`src/rtl/fetch_pkg.sv`:
```
// Shared types and constants for the instruction fetch stage.
package fetch_pkg;

   localparam int XLEN = 32;

   typedef enum logic [1:0] {
      IDLE = 2'd0,
      REQ  = 2'd1,
      RSP  = 2'd2
   } fetch_state_t;

endpackage

```
`src/rtl/instr_fetch_unit_if.sv`:
```
// Instruction-memory request/response channel (req/gnt, then rvalid/rdata).
interface instr_fetch_unit_if;
   import fetch_pkg::*;

   logic            imem_req;
   logic [XLEN-1:0] imem_addr;
   logic            imem_gnt;
   logic            imem_rvalid;
   logic [XLEN-1:0] imem_rdata;

   // Fetch side issues requests and consumes responses.
   modport master (
      output imem_req,
      output imem_addr,
      input  imem_gnt,
      input  imem_rvalid,
      input  imem_rdata
   );

   // Memory side accepts requests and returns instruction words.
   modport slave (
      input  imem_req,
      input  imem_addr,
      output imem_gnt,
      output imem_rvalid,
      output imem_rdata
   );

endinterface

```
`src/rtl/fetch_buffer.sv`:
```
// Small FIFO of fetched {pc, instr} pairs; clear has priority over push/pop.
module fetch_buffer #(
   parameter int DEPTH = 2,
   parameter int WIDTH = 64
) (
   input  logic                       clk,
   input  logic                       areset,
   input  logic                       push,
   input  logic                       pop,
   input  logic                       clear,
   input  logic [WIDTH-1:0]           push_data,
   output logic [WIDTH-1:0]           head_data,
   output logic [$clog2(DEPTH):0]     count,
   output logic                       full,
   output logic                       empty
);

   localparam int PW = $clog2(DEPTH);
   localparam logic [PW:0] PTR_ONE  = (PW+1)'(1);
   localparam logic [PW:0] FULL_CNT = (PW+1)'(DEPTH);

   logic [WIDTH-1:0] mem_q [DEPTH];
   logic [WIDTH-1:0] mem_d [DEPTH];
   logic [PW:0]      wr_ptr_q, wr_ptr_d;
   logic [PW:0]      rd_ptr_q, rd_ptr_d;

   // Pointers carry one extra wrap bit so full and empty are distinguishable.
   assign count     = wr_ptr_q - rd_ptr_q;
   assign full      = (count == FULL_CNT);
   assign empty     = (count == '0);
   assign head_data = mem_q[rd_ptr_q[PW-1:0]];

   // Next-state for storage and pointers.
   always_comb begin
      mem_d    = mem_q;
      wr_ptr_d = wr_ptr_q;
      rd_ptr_d = rd_ptr_q;
      if (clear) begin
         wr_ptr_d = '0;
         rd_ptr_d = '0;
      end else begin
         if (push) begin
            mem_d[wr_ptr_q[PW-1:0]] = push_data;
            wr_ptr_d                = wr_ptr_q + PTR_ONE;
         end
         if (pop) begin
            rd_ptr_d = rd_ptr_q + PTR_ONE;
         end
      end
   end

   // Storage and pointer registers; contents reset so the head reads zero.
   always_ff @(posedge clk or negedge areset) begin
      if (!areset) begin
         mem_q    <= '{default: '0};
         wr_ptr_q <= '0;
         rd_ptr_q <= '0;
      end else begin
         mem_q    <= mem_d;
         wr_ptr_q <= wr_ptr_d;
         rd_ptr_q <= rd_ptr_d;
      end
   end

endmodule

```
`src/rtl/instr_fetch_unit.sv`:
```
// Fetch stage: one outstanding imem request, PC advance pulses, flush/drop
// handling, and a small buffer feeding decode.
module instr_fetch_unit
   import fetch_pkg::*;
#(
   parameter int DEPTH = 2
) (
   input  logic                clk,
   input  logic                areset,
   input  logic [XLEN-1:0]     pc_in,
   output logic                pc_load,
   input  logic                flush,
   instr_fetch_unit_if.master  imem,
   output logic                instr_valid,
   output logic [XLEN-1:0]     instr_out,
   output logic [XLEN-1:0]     instr_pc,
   input  logic                instr_ready
);

   localparam int PW = $clog2(DEPTH);

   fetch_state_t    state_q, state_d;
   logic [XLEN-1:0] addr_q, addr_d;
   logic            drop_q, drop_d;

   logic            buf_push;
   logic            buf_pop;
   logic            buf_full;
   logic            buf_empty;
   logic [PW:0]     buf_count;
   logic [2*XLEN-1:0] buf_head;
   logic            space_after;

   // A response is kept only if no flush touched its request.
   assign buf_push = (state_q == RSP) && imem.imem_rvalid && !drop_q && !flush;
   assign buf_pop  = !buf_empty && instr_ready;

   // Occupancy after this cycle's push/pop decides whether to chain a request.
   always_comb begin
      space_after = (int'(buf_count) + int'(buf_push) - int'(buf_pop)) < DEPTH;
   end

   fetch_buffer #(
      .DEPTH (DEPTH),
      .WIDTH (2*XLEN)
   ) u_buf (
      .clk       (clk),
      .areset    (areset),
      .push      (buf_push),
      .pop       (buf_pop),
      .clear     (flush),
      .push_data ({addr_q, imem.imem_rdata}),
      .head_data (buf_head),
      .count     (buf_count),
      .full      (buf_full),
      .empty     (buf_empty)
   );

   // Request FSM, drop flag and address latch next-state.
   always_comb begin
      state_d = state_q;
      addr_d  = addr_q;
      drop_d  = drop_q;
      case (state_q)
         IDLE: begin
            if (!buf_full && !flush) begin
               state_d = REQ;
               addr_d  = pc_in;
            end
         end
         REQ: begin
            // The request stays up with its old address; its data is dropped.
            if (flush) drop_d = 1'b1;
            if (imem.imem_gnt) state_d = RSP;
         end
         RSP: begin
            if (imem.imem_rvalid) begin
               drop_d = 1'b0;
               if (space_after && !flush) begin
                  state_d = REQ;
                  addr_d  = pc_in;
               end else begin
                  state_d = IDLE;
               end
            end else if (flush) begin
               drop_d = 1'b1;
            end
         end
         default: state_d = IDLE;
      endcase
   end

   // FSM, address and drop registers.
   always_ff @(posedge clk or negedge areset) begin
      if (!areset) begin
         state_q <= IDLE;
         addr_q  <= '0;
         drop_q  <= 1'b0;
      end else begin
         state_q <= state_d;
         addr_q  <= addr_d;
         drop_q  <= drop_d;
      end
   end

   assign imem.imem_req  = (state_q == REQ);
   assign imem.imem_addr = addr_q;
   assign pc_load        = flush || ((state_q == REQ) && imem.imem_gnt);

   assign instr_valid = !buf_empty;
   assign instr_out   = buf_head[XLEN-1:0];
   assign instr_pc    = buf_head[2*XLEN-1:XLEN];

endmodule

```
`src/flat_wrapper.sv`:
```
// flat-port wrapper written by rule: the top's interface ports become plain ports
module instr_fetch_unit_flat import fetch_pkg::*;
#(
   parameter int DEPTH = 2
)
  (clk, areset, pc_in, pc_load, flush, instr_valid, instr_out, instr_pc, instr_ready, imem_imem_req, imem_imem_addr, imem_imem_gnt, imem_imem_rvalid, imem_imem_rdata);
  instr_fetch_unit_if imem_i ();
  input  logic clk;
  input  logic areset;
  input  logic [XLEN-1:0] pc_in;
  output logic pc_load;
  input  logic flush;
  output logic instr_valid;
  output logic [XLEN-1:0] instr_out;
  output logic [XLEN-1:0] instr_pc;
  input  logic instr_ready;
  output wire logic [$bits(imem_i.imem_req)-1:0] imem_imem_req;
  output wire logic [$bits(imem_i.imem_addr)-1:0] imem_imem_addr;
  input wire logic [$bits(imem_i.imem_gnt)-1:0] imem_imem_gnt;
  input wire logic [$bits(imem_i.imem_rvalid)-1:0] imem_imem_rvalid;
  input wire logic [$bits(imem_i.imem_rdata)-1:0] imem_imem_rdata;
  assign imem_imem_req = imem_i.imem_req;
  assign imem_imem_addr = imem_i.imem_addr;
  assign imem_i.imem_gnt = imem_imem_gnt;
  assign imem_i.imem_rvalid = imem_imem_rvalid;
  assign imem_i.imem_rdata = imem_imem_rdata;
  instr_fetch_unit #(.DEPTH(DEPTH)) u_core (.clk(clk), .areset(areset), .pc_in(pc_in), .pc_load(pc_load), .flush(flush), .imem(imem_i), .instr_valid(instr_valid), .instr_out(instr_out), .instr_pc(instr_pc), .instr_ready(instr_ready));
endmodule
```
`config.mk`:
```
export PLATFORM = asap7
export DESIGN_NAME = instr_fetch_unit_flat
export DESIGN_NICKNAME = d
export VERILOG_FILES = /design/src/rtl/fetch_pkg.sv /design/src/rtl/instr_fetch_unit_if.sv /design/src/rtl/fetch_buffer.sv /design/src/rtl/instr_fetch_unit.sv /design/src/flat_wrapper.sv
export SDC_FILE = /design/constraint.sdc
export NUM_CORES = 1
export LEC_CHECK = 0
export BUFFER_PORTS_ARGS = -buffer_cell BUFx2_ASAP7_75t_R
export CORE_ASPECT_RATIO = 0.9
export CORE_MARGIN = 1.2
export CORE_UTILIZATION = 35
export CORNER = BC
export DETAILED_ROUTE_END_ITERATION = 8
export PLACE_DENSITY_LB_ADDON = 0.15
export REMOVE_ABC_BUFFERS = 1
export SETUP_SLACK_MARGIN = 5.0
export SYNTH_ARGS = -nofsm -noshare
export SYNTH_HDL_FRONTEND = slang
export SYNTH_SLANG_ARGS = --single-unit
```
`constraint.sdc`:
```
# times in ps, capacitances in fF
create_clock -name clk -period 290 [get_ports clk]
set_clock_uncertainty 15 [all_clocks]
set_input_delay 29 -clock clk [delete_from_list [all_inputs] [get_ports clk]]
set_output_delay 29 -clock clk [all_outputs]
set_load 1 [all_outputs]
```
Word-level counts from Yosys, hierarchy flattened

Index checks and enable logic that the tools add are counted.

Register bits after elaboration: 167
Input bits: 70
Output and inout port bits: 99
Logic and storage cells: 70

Add/sub/neg operators: 5
Magnitude comparators: 4
Eq/ne operators: 7
Muxes and demuxes: 22
Bitwise operators: 3
Reductions and logical operators: 22

Operator list:

| cell                | number |
|---|---|
| $mux 64             | 4 |
| $bwmux 128          | 1 |
| $mux 32             | 3 |
| $demux 64 s1        | 1 |
| $pmux 32 s2         | 1 |
| $lt 32x3->1 const B | 1 |
| $sub 32x2->32       | 1 |
| $mux 2              | 7 |
| $logic_and 1x1->1   | 8 |
| $reduce_bool 2->1   | 4 |
| $pmux 2 s3          | 1 |
| $add 2x1->2 const B | 2 |
| $eq 2x2->1 const B  | 2 |
| $ge 2x2->1 const B  | 2 |
| $logic_not 1->1     | 4 |
| $logic_not 2->1     | 2 |
| $ne 2x1->1 const B  | 2 |
| $ne 2x2->1 const B  | 2 |
| $not 1->2           | 2 |
| $reduce_and 4->1    | 1 |
| $add 2x1->3         | 1 |
| $mux 1              | 3 |
| $reduce_and 3->1    | 1 |
| $eq 2x1->1 const B  | 1 |
| 6 further kinds     | 6 |

Longest topological paths before layout

Gate-level depths: netlist (run 1).

Word-level depth: 11
Mapped depth: 8

Modules after synthesis

From an unflattened synthesis (run 1), not the netlist that was laid out.

Cell total of the unflattened synthesis: 912
Area, all modules: 127.546 um2

By module, submodules not included:

| module           | instances | cells an instance | area an instance (um2) | sequential area each (um2) |
|---|---|---|---|---|
| fetch_buffer     | 1         | 740               | 102.658                | 50.039 |
| instr_fetch_unit | 1         | 172               | 24.888                 | 13.268 |

Least setup slack after synthesis (run 1)

Ideal clock, no wire load.

Path kind: flip-flop to flip-flop
From: register u_core.u_buf.wr_ptr_q[0]
To: register u_core.addr_q[10], in the netlist u_core.imem.imem_addr[10]
Arrival: 198.6 ps
Data required time: 260.3 ps
Setup slack: 61.8 ps
Cell stages (with the launch flop): 8
Cells stage by stage: DFFASRHQNx1 XNOR2x1 AND3x1 OR4x1 BUFx3 AOI21x1 BUFx6f OA21x2

Cells in the longest elaborated chain, start to end: 9
Elaborated cells between the ends (all ways): 14
Classes of those cells: 3 x add/sub; 1 x order compare; 3 x eq/ne; 7 x reduce/logical

RTL lines:

| what                                                  | RTL line                | text |
|---|---|---|
| start: declaration                                    | fetch_buffer.sv:24      | `logic [PW:0] wr_ptr_q, wr_ptr_d;` |
| start signal: assignment                              | fetch_buffer.sv:60      | `wr_ptr_q <= wr_ptr_d;` |
| $sub 2x2->2 (*)                                       | fetch_buffer.sv:28      | `assign count = wr_ptr_q - rd_ptr_q;` |
| branches (longest 7 deep; another with $sub 32x2->32) | n/a                     |  |
| $reduce_and 4->1 (no line) (*)                        | n/a                     |  |
| end signal: assignment                                | instr_fetch_unit.sv:101 | `addr_q <= addr_d;` |
| end: declaration                                      | instr_fetch_unit.sv:23  | `logic [XLEN-1:0] addr_q, addr_d;` |

Every way passes the cells marked *.
A chain may end at the register's enable or synchronous reset.

Worst setup path in the final report (run 1)

From: register u_core.u_buf.rd_ptr_q[0]
To: output instr_pc[7]

Cells in the longest elaborated chain, start to end: 4

RTL lines:

| what                                       | RTL line           | text |
|---|---|---|
| start: declaration                         | fetch_buffer.sv:25 | `logic [PW:0] rd_ptr_q, rd_ptr_d;` |
| start signal: assignment                   | fetch_buffer.sv:61 | `rd_ptr_q <= rd_ptr_d;` |
| $not 1->2 (implied by the code)            | fetch_buffer.sv:31 | `assign head_data = mem_q[rd_ptr_q[PW-1:0]];` |
| $mux 64 (implied by the code) (3 in a row) | fetch_buffer.sv:31 |  |
| end: declaration                           | flat_wrapper.sv:15 | `output logic [XLEN-1:0] instr_pc;` |

No other way between the ends. The select of a mux whose other input is x is not followed.

==> results of run 1 <==
routing by layer:
layer,global-route usage,routed length [um],up-vias
M1,-,-,3654
M2,0.1798,1220,5285
M3,0.1572,1380,409
M4,0.02404,211,95
M5,0.01957,92,0
M6,0,0,0
M7,0,0,-
critical path, cell delays in order, from the launching register on:
cell and delay, ps:
DFFASRHQNx1 57, BUFx6f 23, BUFx4f 33, NAND2x1 15
OA21x2 18, BUFx2 14
flip-flops by register name, indices dropped and copies added (netlist names):
| name | cells |
|---|---|
| u_core.u_buf.mem_q | 128 |
| u_core.imem.imem_addr | 32 |
| u_core.drop_q | 1 |
| u_core.state_q | 2 |
| u_core.u_buf.rd_ptr_q | 2 |
| u_core.u_buf.wr_ptr_q | 2 |
path summary, 6_finish.rpt:
path | cells past startpoint | slack [ps] | end | startpoint
max in group asynchronous | 5 | 196 | u_core.u_buf.mem_q[32] | areset
min | 5 | 5 | u_core.u_buf.mem_q[52] | areset
max | 5 | 16 | instr_pc[7] | u_core.u_buf.rd_ptr_q[0]
min in group clk | 6 | 7 | u_core.imem.imem_addr[19] | pc_in[19]
min reg2reg | 1 | 27 | u_core.drop_q | u_core.drop_q
max reg2reg | 7 | 25 | u_core.imem.imem_addr[24] | u_core.state_q[1]
area by class of cell:
cell class | count | area (um^2) | share of cell area
flip-flops and latches | 167 | 63.31 | 0.3756
tie cells | 167 | 7.305 | 0.04334
clock buffers | 23 | 4.272 | 0.02535
multi-input cells | 491 | 51.04 | 0.3029
well taps | 130 | 3.791 | 0.02249
clock inverters | 9 | 0.8019 | 0.004758
inverters | 104 | 4.607 | 0.02734
repair buffers | 437 | 33.42 | 0.1983
cells in the final DEF, fill, tap and decap left out, types with 3 or more instances in the layout:
cell type    count
AND3x1          36
BUFx8            3
NOR2x1          34
INVx5            3
AND2x2           5
OA21x2         164
BUFx2          409
AO211x2         33
DFFASRHQNx1    167
INVx1          101
OR2x2            3
AO21x1         101
TIEHIx1        167
BUFx10          16
INVx3            3
BUFx3           16
BUFx6f          10
NAND2x1        100
INVx4            4
per-stage QoR:
stage / utilization / hold WS, ps / TNS [ps] / cells / instance area (um^2)
after floorplan: - / -2.904 / -38248 / 929 / 126.1
after CTS: 0.4834 / 3.124 / 0 / 1525 / 168.1
final: 0.4846 / 5.102 / 0 / 1528 / 168.5
after global placement: 0.4182 / 26.60 / 0 / 1253 / 145.5
after global routing: 0.4846 / 3.918 / 0 / 1528 / 168.5
after detailed placement: 0.4182 / 26.98 / 0 / 1253 / 145.5
cell families (layout without fill, tap and decap cells):
kind of cell / Yosys count / after routing / synth area share
AO/OA/AOI/OAI: 303 / 303 / 0.2725
XOR/XNOR: 4 / 4 / 0.005276
buffers and inverters: 169 / 573 / 0.08102
flip-flops: 167 / 167 / 0.5091
other: 1 / 167 / 0.0003517
AND/OR/NAND/NOR: 184 / 184 / 0.1318
power by group through the flow:
stage	registers, mW	clock network (mW)	logic, mW
3_3_place_gp	1.22	0	1.49
6_report	1.20	0.768	1.66
5_1_grt	1.21	0.805	1.76
4_1_cts	1.20	0.781	1.67
3_5_place_dp	1.22	0	1.49
2_1_floorplan	1.25	0	1.01
what timing repair did:
item / in CTS / in global routing
hold buffers: 240 / 0
resized for setup: 5 / 3
cloned: 0 / 2
setup buffers: 0 / 1
endpoints found under the hold margin: 138 / 0
endpoints found under the setup margin: 29 / 36
synthesized netlist by cell type:
cell type    number
INVx1           102
AND5x2            1
OA211x2           1
AND3x1           36
OA21x2          164
OR3x1             1
AOI22x1           1
BUFx6f            8
XNOR2x1           1
AO21x1          101
XNOR2x2           2
INVx2             1
DFFASRHQNx1     167
NOR2x1           34
XOR2x2            1
NOR3x1            1
NAND2x1         102
AOI21x1           2
BUFx2            46
AND2x2            5
AO211x2          33
TIEHIx1           1
INVx3             1
AO32x1            1
BUFx3            11
OR4x1             1
OR2x2             3
==> flow_metrics.env, run 1 <==
export IMPL_area_delta_synth_final_pct=35.54
export IMPL_yosys_warnings=1
export IMPL_setup_viol=0
export IMPL_switching_share=0.3310
export IMPL_hold_viol_final=0
export IMPL_cp_arrival_ps=230
export IMPL_dr_pass1_iters=3
export IMPL_combPwrFrac=0.458
export IMPL_power_leakage_nw=93.08
export IMPL_drt_initial_drc_count=206
export IMPL_die_w_um=22.27
export IMPL_numCtsBuffers=17
export IMPL_dr_total_vias=9443
export IMPL_period_share=0.9463
export IMPL_post_place_ws_ps=30.78
export IMPL_maxSlewViolCount=0
export IMPL_port_buffers=168
export IMPL_critPathCaptureType="output pin"
export IMPL_switchingPower_mw=1.201
export IMPL_worstSkewPairLatency_ps=64
export IMPL_timing_fmax_mhz=3644
export IMPL_seq_power_share=0.331
export IMPL_ys_seq_area_frac=0.5091
export IMPL_crit_type="register to output pin"
export IMPL_slew_headroom=0.5782
export IMPL_vias_per_cell=6.180
export IMPL_yosys_area_top_type_share=0.5091
export IMPL_cts_sinks=167
export IMPL_overflow=0
export IMPL_core_rowCount=65
export IMPL_h_tree_depth=4
export IMPL_drive_gt1_frac=0.4893
export IMPL_io_pins=169
export IMPL_grt_pass1_vias=8977
export IMPL_p_clk_frac=0.212
export IMPL_drcViolationCount=0
export IMPL_peakVddDrop_v=0.005784
export IMPL_start_util=0.3575
export IMPL_synthTopCellsByArea="DFFASRHQNx1 51%, OA21x2 13%, NAND2x1 7.2%, AO21x1 7.1%, AO211x2 6.2%"
export IMPL_cts_tree="done"
export IMPL_yosysUniqueCellTypes=27
export IMPL_grt_pass1_wl_um=4579
export IMPL_antenna_cells=0
export IMPL_nets=1455
export IMPL_cts_clk_slew_worst_paths_ps=13
export IMPL_synth_area_per_cell_um2=0.1502
export IMPL_powerDensity_mw_per_mm2=21530
export IMPL_final_antenna_net_count=0
export IMPL_coreArea_um2=347.8
export IMPL_run_status="finished, final reports clean"
export IMPL_clk_path_buf_depth=2
export IMPL_netlist_instances=828
export IMPL_total_power_mw=3.628
export IMPL_root_buffer="BUFx4"
export IMPL_cap_violations=0
export IMPL_tightestPinTransition_ps=135.0
export IMPL_nFillCells=1860
export IMPL_min_period_ps=274.4
export IMPL_syn_cell_area_um2=124.4
export IMPL_dp_hpwl_um=1844
export IMPL_wirelength_um=2905
export IMPL_worst_slack_ps=15.58
export IMPL_wire_per_inst_um=1.901
export IMPL_crit_path_max_fanout=37
export IMPL_p_int_mw=2.427
export IMPL_dieHeight_um=20.28
export IMPL_track_usage=0.07803
export IMPL_grt_start_max_net_pins=75
export IMPL_gp_congestion=0.5110
export IMPL_die_area_um2=451.6
export IMPL_rsz0062_at_grt="false"
export IMPL_min_path_type="input pin to asynchronous set/reset pin"
export IMPL_synth_area_leader_cell="DFFASRHQNx1"
export IMPL_synth_seq_cells=167
export IMPL_cp_required_ps=246
export IMPL_worstSetupStartpointType="register"
No activity file was read; power rests on OpenSTA's default activity.
==> run 2: changes to the inputs <==
--- a/config.mk
+++ b/config.mk
@@ -12,7 +12,6 @@
 export CORNER = BC
 export DETAILED_ROUTE_END_ITERATION = 8
 export PLACE_DENSITY_LB_ADDON = 0.15
-export REMOVE_ABC_BUFFERS = 1
 export SETUP_SLACK_MARGIN = 5.0
 export SYNTH_ARGS = -nofsm -noshare
 export SYNTH_HDL_FRONTEND = slang
==> flow_metrics.env, run 2 (synthesis gave the netlist of run 1 again) <==
export IMPL_startpoint="u_core.u_buf.wr_ptr_q[0]"
export IMPL_path_buf_inv=3
export IMPL_antenna_cells=0
export IMPL_core_rowCount=65
export IMPL_wire_per_inst_um=1.908
export IMPL_setup_tns_ps=0
export IMPL_root_buffer="BUFx4"
export IMPL_grt_pass1_wl_um=4562
export IMPL_coreArea_um2=347.8
export IMPL_cp_required_ps=323
export IMPL_crit_type="register to register"
export IMPL_largest_register="u_core.u_buf.mem_q"
export IMPL_crit_path_max_fanout=18
export IMPL_peakVddDrop_v=0.005420
export IMPL_final_antenna_net_count=0
export IMPL_nets=1452
export IMPL_cp_arrival_ps=310
export IMPL_dp_hpwl_um=1904
export IMPL_clk_path_buf_depth=2
export IMPL_drive_gt1_frac=0.4882
export IMPL_path_delay_family="compound AO/OA/AOI/OAI gates"
export IMPL_wirelength_um=2909
export IMPL_setup_worst_path_end="u_core.imem.imem_addr[19]"
export IMPL_mostFrequentLayoutCell="BUFx2"
export IMPL_grt_start_max_net_pins=79
export IMPL_io_pins=169
export IMPL_rrSetupSlack_ps=13
export IMPL_cts_sinks=167
export IMPL_start_util=0.3575
export IMPL_register_area_um2=63.31
export IMPL_cts_tree="done"
export IMPL_drt_initial_drc_count=187
export IMPL_die_area_um2=451.6
export IMPL_overflow=0
export IMPL_min_path_type="input pin to register"
export IMPL_die_w_um=22.27
export IMPL_setup_viol=0
export IMPL_slowest_stage="DFFASRHQNx1"
export IMPL_period_share=0.9561
export IMPL_worstPathCellList="INVx2 -> OA21x2 -> AO211x2 -> BUFx3 -> AO211x2 -> BUFx2 -> OA21x2"
export IMPL_gp_congestion=0.5318
export IMPL_maxSlewViolCount=0
export IMPL_drcViolationCount=0
export IMPL_hold_viol_final=0
export IMPL_dr_total_vias=9484
export IMPL_slowest_delay_ps=62
export IMPL_dieHeight_um=20.28
export IMPL_run_status="finished, final reports clean"
export IMPL_cap_violations=0
export IMPL_r2r_end="u_core.imem.imem_addr[19]"
export IMPL_numCtsBuffers=17
export IMPL_power_leakage_nw=92.55
export IMPL_ff2ff_path_depth=7
export IMPL_powerDensity_mw_per_mm2=21720
export IMPL_r2r_start="u_core.u_buf.wr_ptr_q[0]"
export IMPL_vias_per_cell=6.219
export IMPL_multi_input_area_um2=51.04
export IMPL_area_delta_synth_final_pct=35.34
export IMPL_grt_pass1_vias=8894
export IMPL_worstSkewPairLatency_ps=63
export IMPL_slew_headroom=0.3308
export IMPL_port_buffers=168
export IMPL_h_tree_depth=4
export IMPL_largest_reg_flops=128
export IMPL_final_cell_mix="411 x BUFx2, 167 x DFFASRHQNx1, 167 x TIEHIx1"
export IMPL_worstSetupStartpointType="register"
export IMPL_cts_clk_slew_worst_paths_ps=12
export IMPL_dr_pass1_iters=4
export IMPL_timing_fmax_mhz=3607
export IMPL_nFillCells=1830
export IMPL_track_usage=0.07851
export IMPL_total_power_mw=3.656
export IMPL_tightestPinTransition_ps=214.2
export IMPL_critPathCaptureType="register"
export IMPL_min_period_ps=277.3
export IMPL_crit_cells=7
export IMPL_rsz0062_at_grt="false"
## run 2: changes by cell type in the layout (fill, tap and decap cells not counted)
| cell | change |
|---|---|
| INVx3 | -1 |
| BUFx24 | -1 |
| BUFx2 | +2 |
| INVx5 | -3 |
| BUFx3 | -1 |
| INVx4 | -1 |
| BUFx10 | +1 |
| BUFx12 | +2 |
| BUFx4 | -1 |
| BUFx4f | -1 |
| BUFx6f | +1 |
## run 2: area by class of cell
class / count / share of cell area
Sequential cell: 167 / 0.3762
Multi-Input combinational cell: 491 / 0.3033
Timing Repair Buffer: 434 / 0.1948
Tie cell: 167 / 0.04340
Clock buffer: 28 / 0.03041
Inverter: 104 / 0.02738
Tap cell: 130 / 0.02252
Clock inverter: 4 / 0.001993
## run 2: power breakdown
group	leakage (nW)	total (mW)	internal, mW	switching (mW)
combinational	68.4	1.64	0.929	0.706
sequential	19.2	1.21	1.06	0.147
clock	5.00	0.814	0.489	0.325
## run 2: tightest hold or removal path, cell delays in order
cell    delay [ps]
BUFx2           10
BUFx2           13
BUFx2           15
AO21x1          15
BUFx2           12
## run 2: worst min-delay path by stage
stage / startpoint / to / cells past startpoint
floorplan: areset / u_core.drop_q / 0
global placement: areset / u_core.u_buf.mem_q[20] / 1
detailed placement: areset / u_core.u_buf.mem_q[20] / 1
CTS: imem_imem_gnt / u_core.state_q[1] / 5
global route: imem_imem_gnt / u_core.state_q[1] / 5
finish: imem_imem_gnt / u_core.state_q[1] / 5
## run 2: per-stage QoR
stage | util | worst slack, ps | hold slack [ps] | cell area, um^2 | instances
after floorplan | - | 61.75 | -2.904 | 131.6 | 994
after global placement | 0.4176 | 32.88 | 11.63 | 145.2 | 1253
after detailed placement | 0.4176 | 29.77 | 11.52 | 145.2 | 1253
after CTS | 0.4836 | 5.720 | 0.2884 | 168.2 | 1525
after global routing | 0.4839 | 5.539 | 1.820 | 168.3 | 1525
final | 0.4839 | 12.73 | 5.877 | 168.3 | 1525
## run 2: what timing repair did
item                                    4_1_cts  5_1_grt
endpoints found under the hold margin       270        0
endpoints found under the setup margin       27       46
hold buffers                                240        0
setup buffers                                 0        0
gates resized for setup                       3        3
gates cloned                                  0        0
## run 2: per-layer routing
layer | share of wire | routed length [um] | vias to the layer above | GRT usage
M6 | 0 | 0 | 0 | 0
M4 | 0.064 | 187 | 119 | 0.02227
M3 | 0.47 | 1378 | 434 | 0.1567
M2 | 0.42 | 1222 | 5283 | 0.1803
M7 | 0 | 0 | - | 0
M1 | - | - | 3648 | -
M5 | 0.042 | 121 | 0 | 0.02457
==> run 3: changes to the inputs <==
--- a/config.mk
+++ b/config.mk
@@ -10,6 +10,7 @@
 export CORE_MARGIN = 1.2
 export CORE_UTILIZATION = 35
 export CORNER = BC
+export CTS_BUF_LIST = BUFx16f_ASAP7_75t_R
 export DETAILED_ROUTE_END_ITERATION = 8
 export PLACE_DENSITY_LB_ADDON = 0.15
 export SETUP_SLACK_MARGIN = 5.0
==> flow_metrics.env, run 3 (synthesis gave the netlist of run 1 again) <==
export IMPL_fin_cells=1435
export IMPL_run_status="finished, final reports clean"
export IMPL_wire_per_inst_um=1.983
export IMPL_wl_m2_um=1214
export IMPL_powerDensity_mw_per_mm2=22560
export IMPL_largest_reg_flops=128
export IMPL_total_power_mw=3.667
export IMPL_area_delta_synth_final_pct=30.72
export IMPL_die_area_um2=451.6
export IMPL_r2r_start="u_core.state_q[1]"
export IMPL_combPwrFrac=0.419
export IMPL_seq_power_share=0.330
export IMPL_tightestPinTransition_ps=180.5
export IMPL_die_w_um=22.27
export IMPL_min_path_type="input pin to register"
export IMPL_io_pins=169
export IMPL_h_tree_depth=4
export IMPL_grt_start_max_net_pins=79
export IMPL_root_buffer="BUFx16f"
export IMPL_nFillCells=1821
export IMPL_power_leakage_nw=87.94
export IMPL_antenna_cells=0
export IMPL_start_util=0.3575
export IMPL_maxSlewViolCount=0
export IMPL_drive_gt1_frac=0.4498
export IMPL_startpoint="u_core.u_buf.rd_ptr_q[0]"
export IMPL_grt_pass1_vias=8450
export IMPL_mostFrequentLayoutCell="BUFx2"
export IMPL_worstSetupStartpointType="register"
export IMPL_switchingPower_mw=1.195
export IMPL_timing_fmax_mhz=3617
export IMPL_hold_viol_final=0
export IMPL_final_util=0.4674
export IMPL_min_period_ps=276.5
export IMPL_slew_headroom=0.4359
export IMPL_final_antenna_net_count=0
export IMPL_peakVddDrop_v=0.007725
export IMPL_setup_viol=0
export IMPL_cp_required_ps=246
export IMPL_grt_pass1_wl_um=4444
export IMPL_wirelength_um=2845
export IMPL_drcViolationCount=0
export IMPL_numCtsBuffers=17
export IMPL_dieHeight_um=20.28
export IMPL_p_int_mw=2.471
export IMPL_dr_wl_m3_um=1312
export IMPL_coreArea_um2=347.8
export IMPL_worstSkewPairLatency_ps=48
export IMPL_topRoutingLayerUsed="M5"
export IMPL_gp_congestion=0.5318
export IMPL_hp_start="pc_in[0]"
export IMPL_cp_arrival_ps=232
export IMPL_rsz0062_at_grt="false"
export IMPL_dp_hpwl_um=1904
export IMPL_cts_clk_slew_worst_paths_ps=10
export IMPL_crit_type="register to output pin"
export IMPL_dr_pass1_iters=3
export IMPL_crit_path_max_fanout=55
export IMPL_critPathCaptureType="output pin"
export IMPL_largest_register="u_core.u_buf.mem_q"
export IMPL_vias_per_cell=6.336
export IMPL_cts_sinks=167
export IMPL_cts_tree="done"
export IMPL_p_clk_frac=0.252
export IMPL_final_cell_mix="317 x BUFx2, 167 x DFFASRHQNx1, 167 x TIEHIx1"
export IMPL_cap_violations=0
export IMPL_clk_path_buf_depth=2
export IMPL_port_buffers=168
export IMPL_dp_cells=1253
export IMPL_core_rowCount=65
export IMPL_overflow=0
export IMPL_m4_length_um=192
export IMPL_track_usage=0.07701
export IMPL_period_share=0.9534
export IMPL_setup_tns_ps=0
export IMPL_drt_initial_drc_count=212
export IMPL_switching_share=0.3260
export IMPL_nets=1362
export IMPL_dr_total_vias=9092
run 3: cell count changes in the layout (fill, tap and decap cells not counted), moves of 4 or more:
cell	previous run	this run
BUFx10	17	0
BUFx12	4	0
BUFx16f	0	17
BUFx2	411	317
INVx1	101	105
INVx2	2	9
run 3: worst max-delay path, cell delays in order, from the launching register on:
cell	delay (ps)
DFFASRHQNx1	59
BUFx4	53
NAND2x1	20
OA21x2	18
BUFx2	14
run 3: worst paths after layout:
| check | slack, ps | endpoint | depth (start not counted) |
|---|---|---|---|
| worst max register to register | 23 | u_core.u_buf.mem_q[73] | 8 |
| worst max-delay path | 14 | instr_pc[17] | 4 |
| worst min register to register | 27 | u_core.drop_q | 1 |
| max in group asynchronous | 164 | u_core.imem.imem_addr[14] | 6 |
| min in group asynchronous | 8 | u_core.u_buf.mem_q[20] | 5 |
| worst min-delay path | 3 | u_core.imem.imem_addr[0] | 4 |
run 3: layout make-up:
class,instances,area [um^2],share of cell area
tie cells,167,7.305,0.04494
clock inverters,15,0.9185,0.005651
clock buffers,17,5.453,0.03355
multi-input cells,491,51.04,0.3140
repair buffers,344,26.13,0.1607
well taps,130,3.791,0.02332
flip-flops and latches,167,63.31,0.3895
inverters,104,4.607,0.02834
run 3: timing repair:
| item | in CTS | in global routing |
|---|---|---|
| endpoints found under the hold margin | 230 | 0 |
| hold buffers | 150 | 0 |
| gates resized for setup | 0 | 1 |
| endpoints found under the setup margin | 0 | 19 |
| setup buffers | 0 | 0 |
run 3: per-layer routing:
metal,vias up,GRT usage
M3,423,0.1488
M4,129,0.02218
M5,0,0.02573
M1,3468,-
M2,5072,0.1809
M6,0,0
M7,-,0
run 3: power groups by stage:
stage                     clock [mW]  sequential [mW]  combinational, mW
final                          0.922             1.21               1.54
after global routing           0.966             1.22               1.62
after CTS                      0.940             1.21               1.56
after detailed placement           0             1.22               1.47
after global placement             0             1.22               1.47
after floorplan                    0             1.21               1.06
run 3: through the flow:
stage / area (um^2) / hold slack [ps] / worst slack [ps]
floorplan: 131.6 / -2.904 / 61.75
global placement: 145.2 / 11.63 / 32.88
detailed placement: 145.2 / 11.52 / 29.77
CTS: 162.5 / 0.1803 / 7.562
global route: 162.6 / 1.512 / 5.617
finish: 162.6 / 2.768 / 13.51
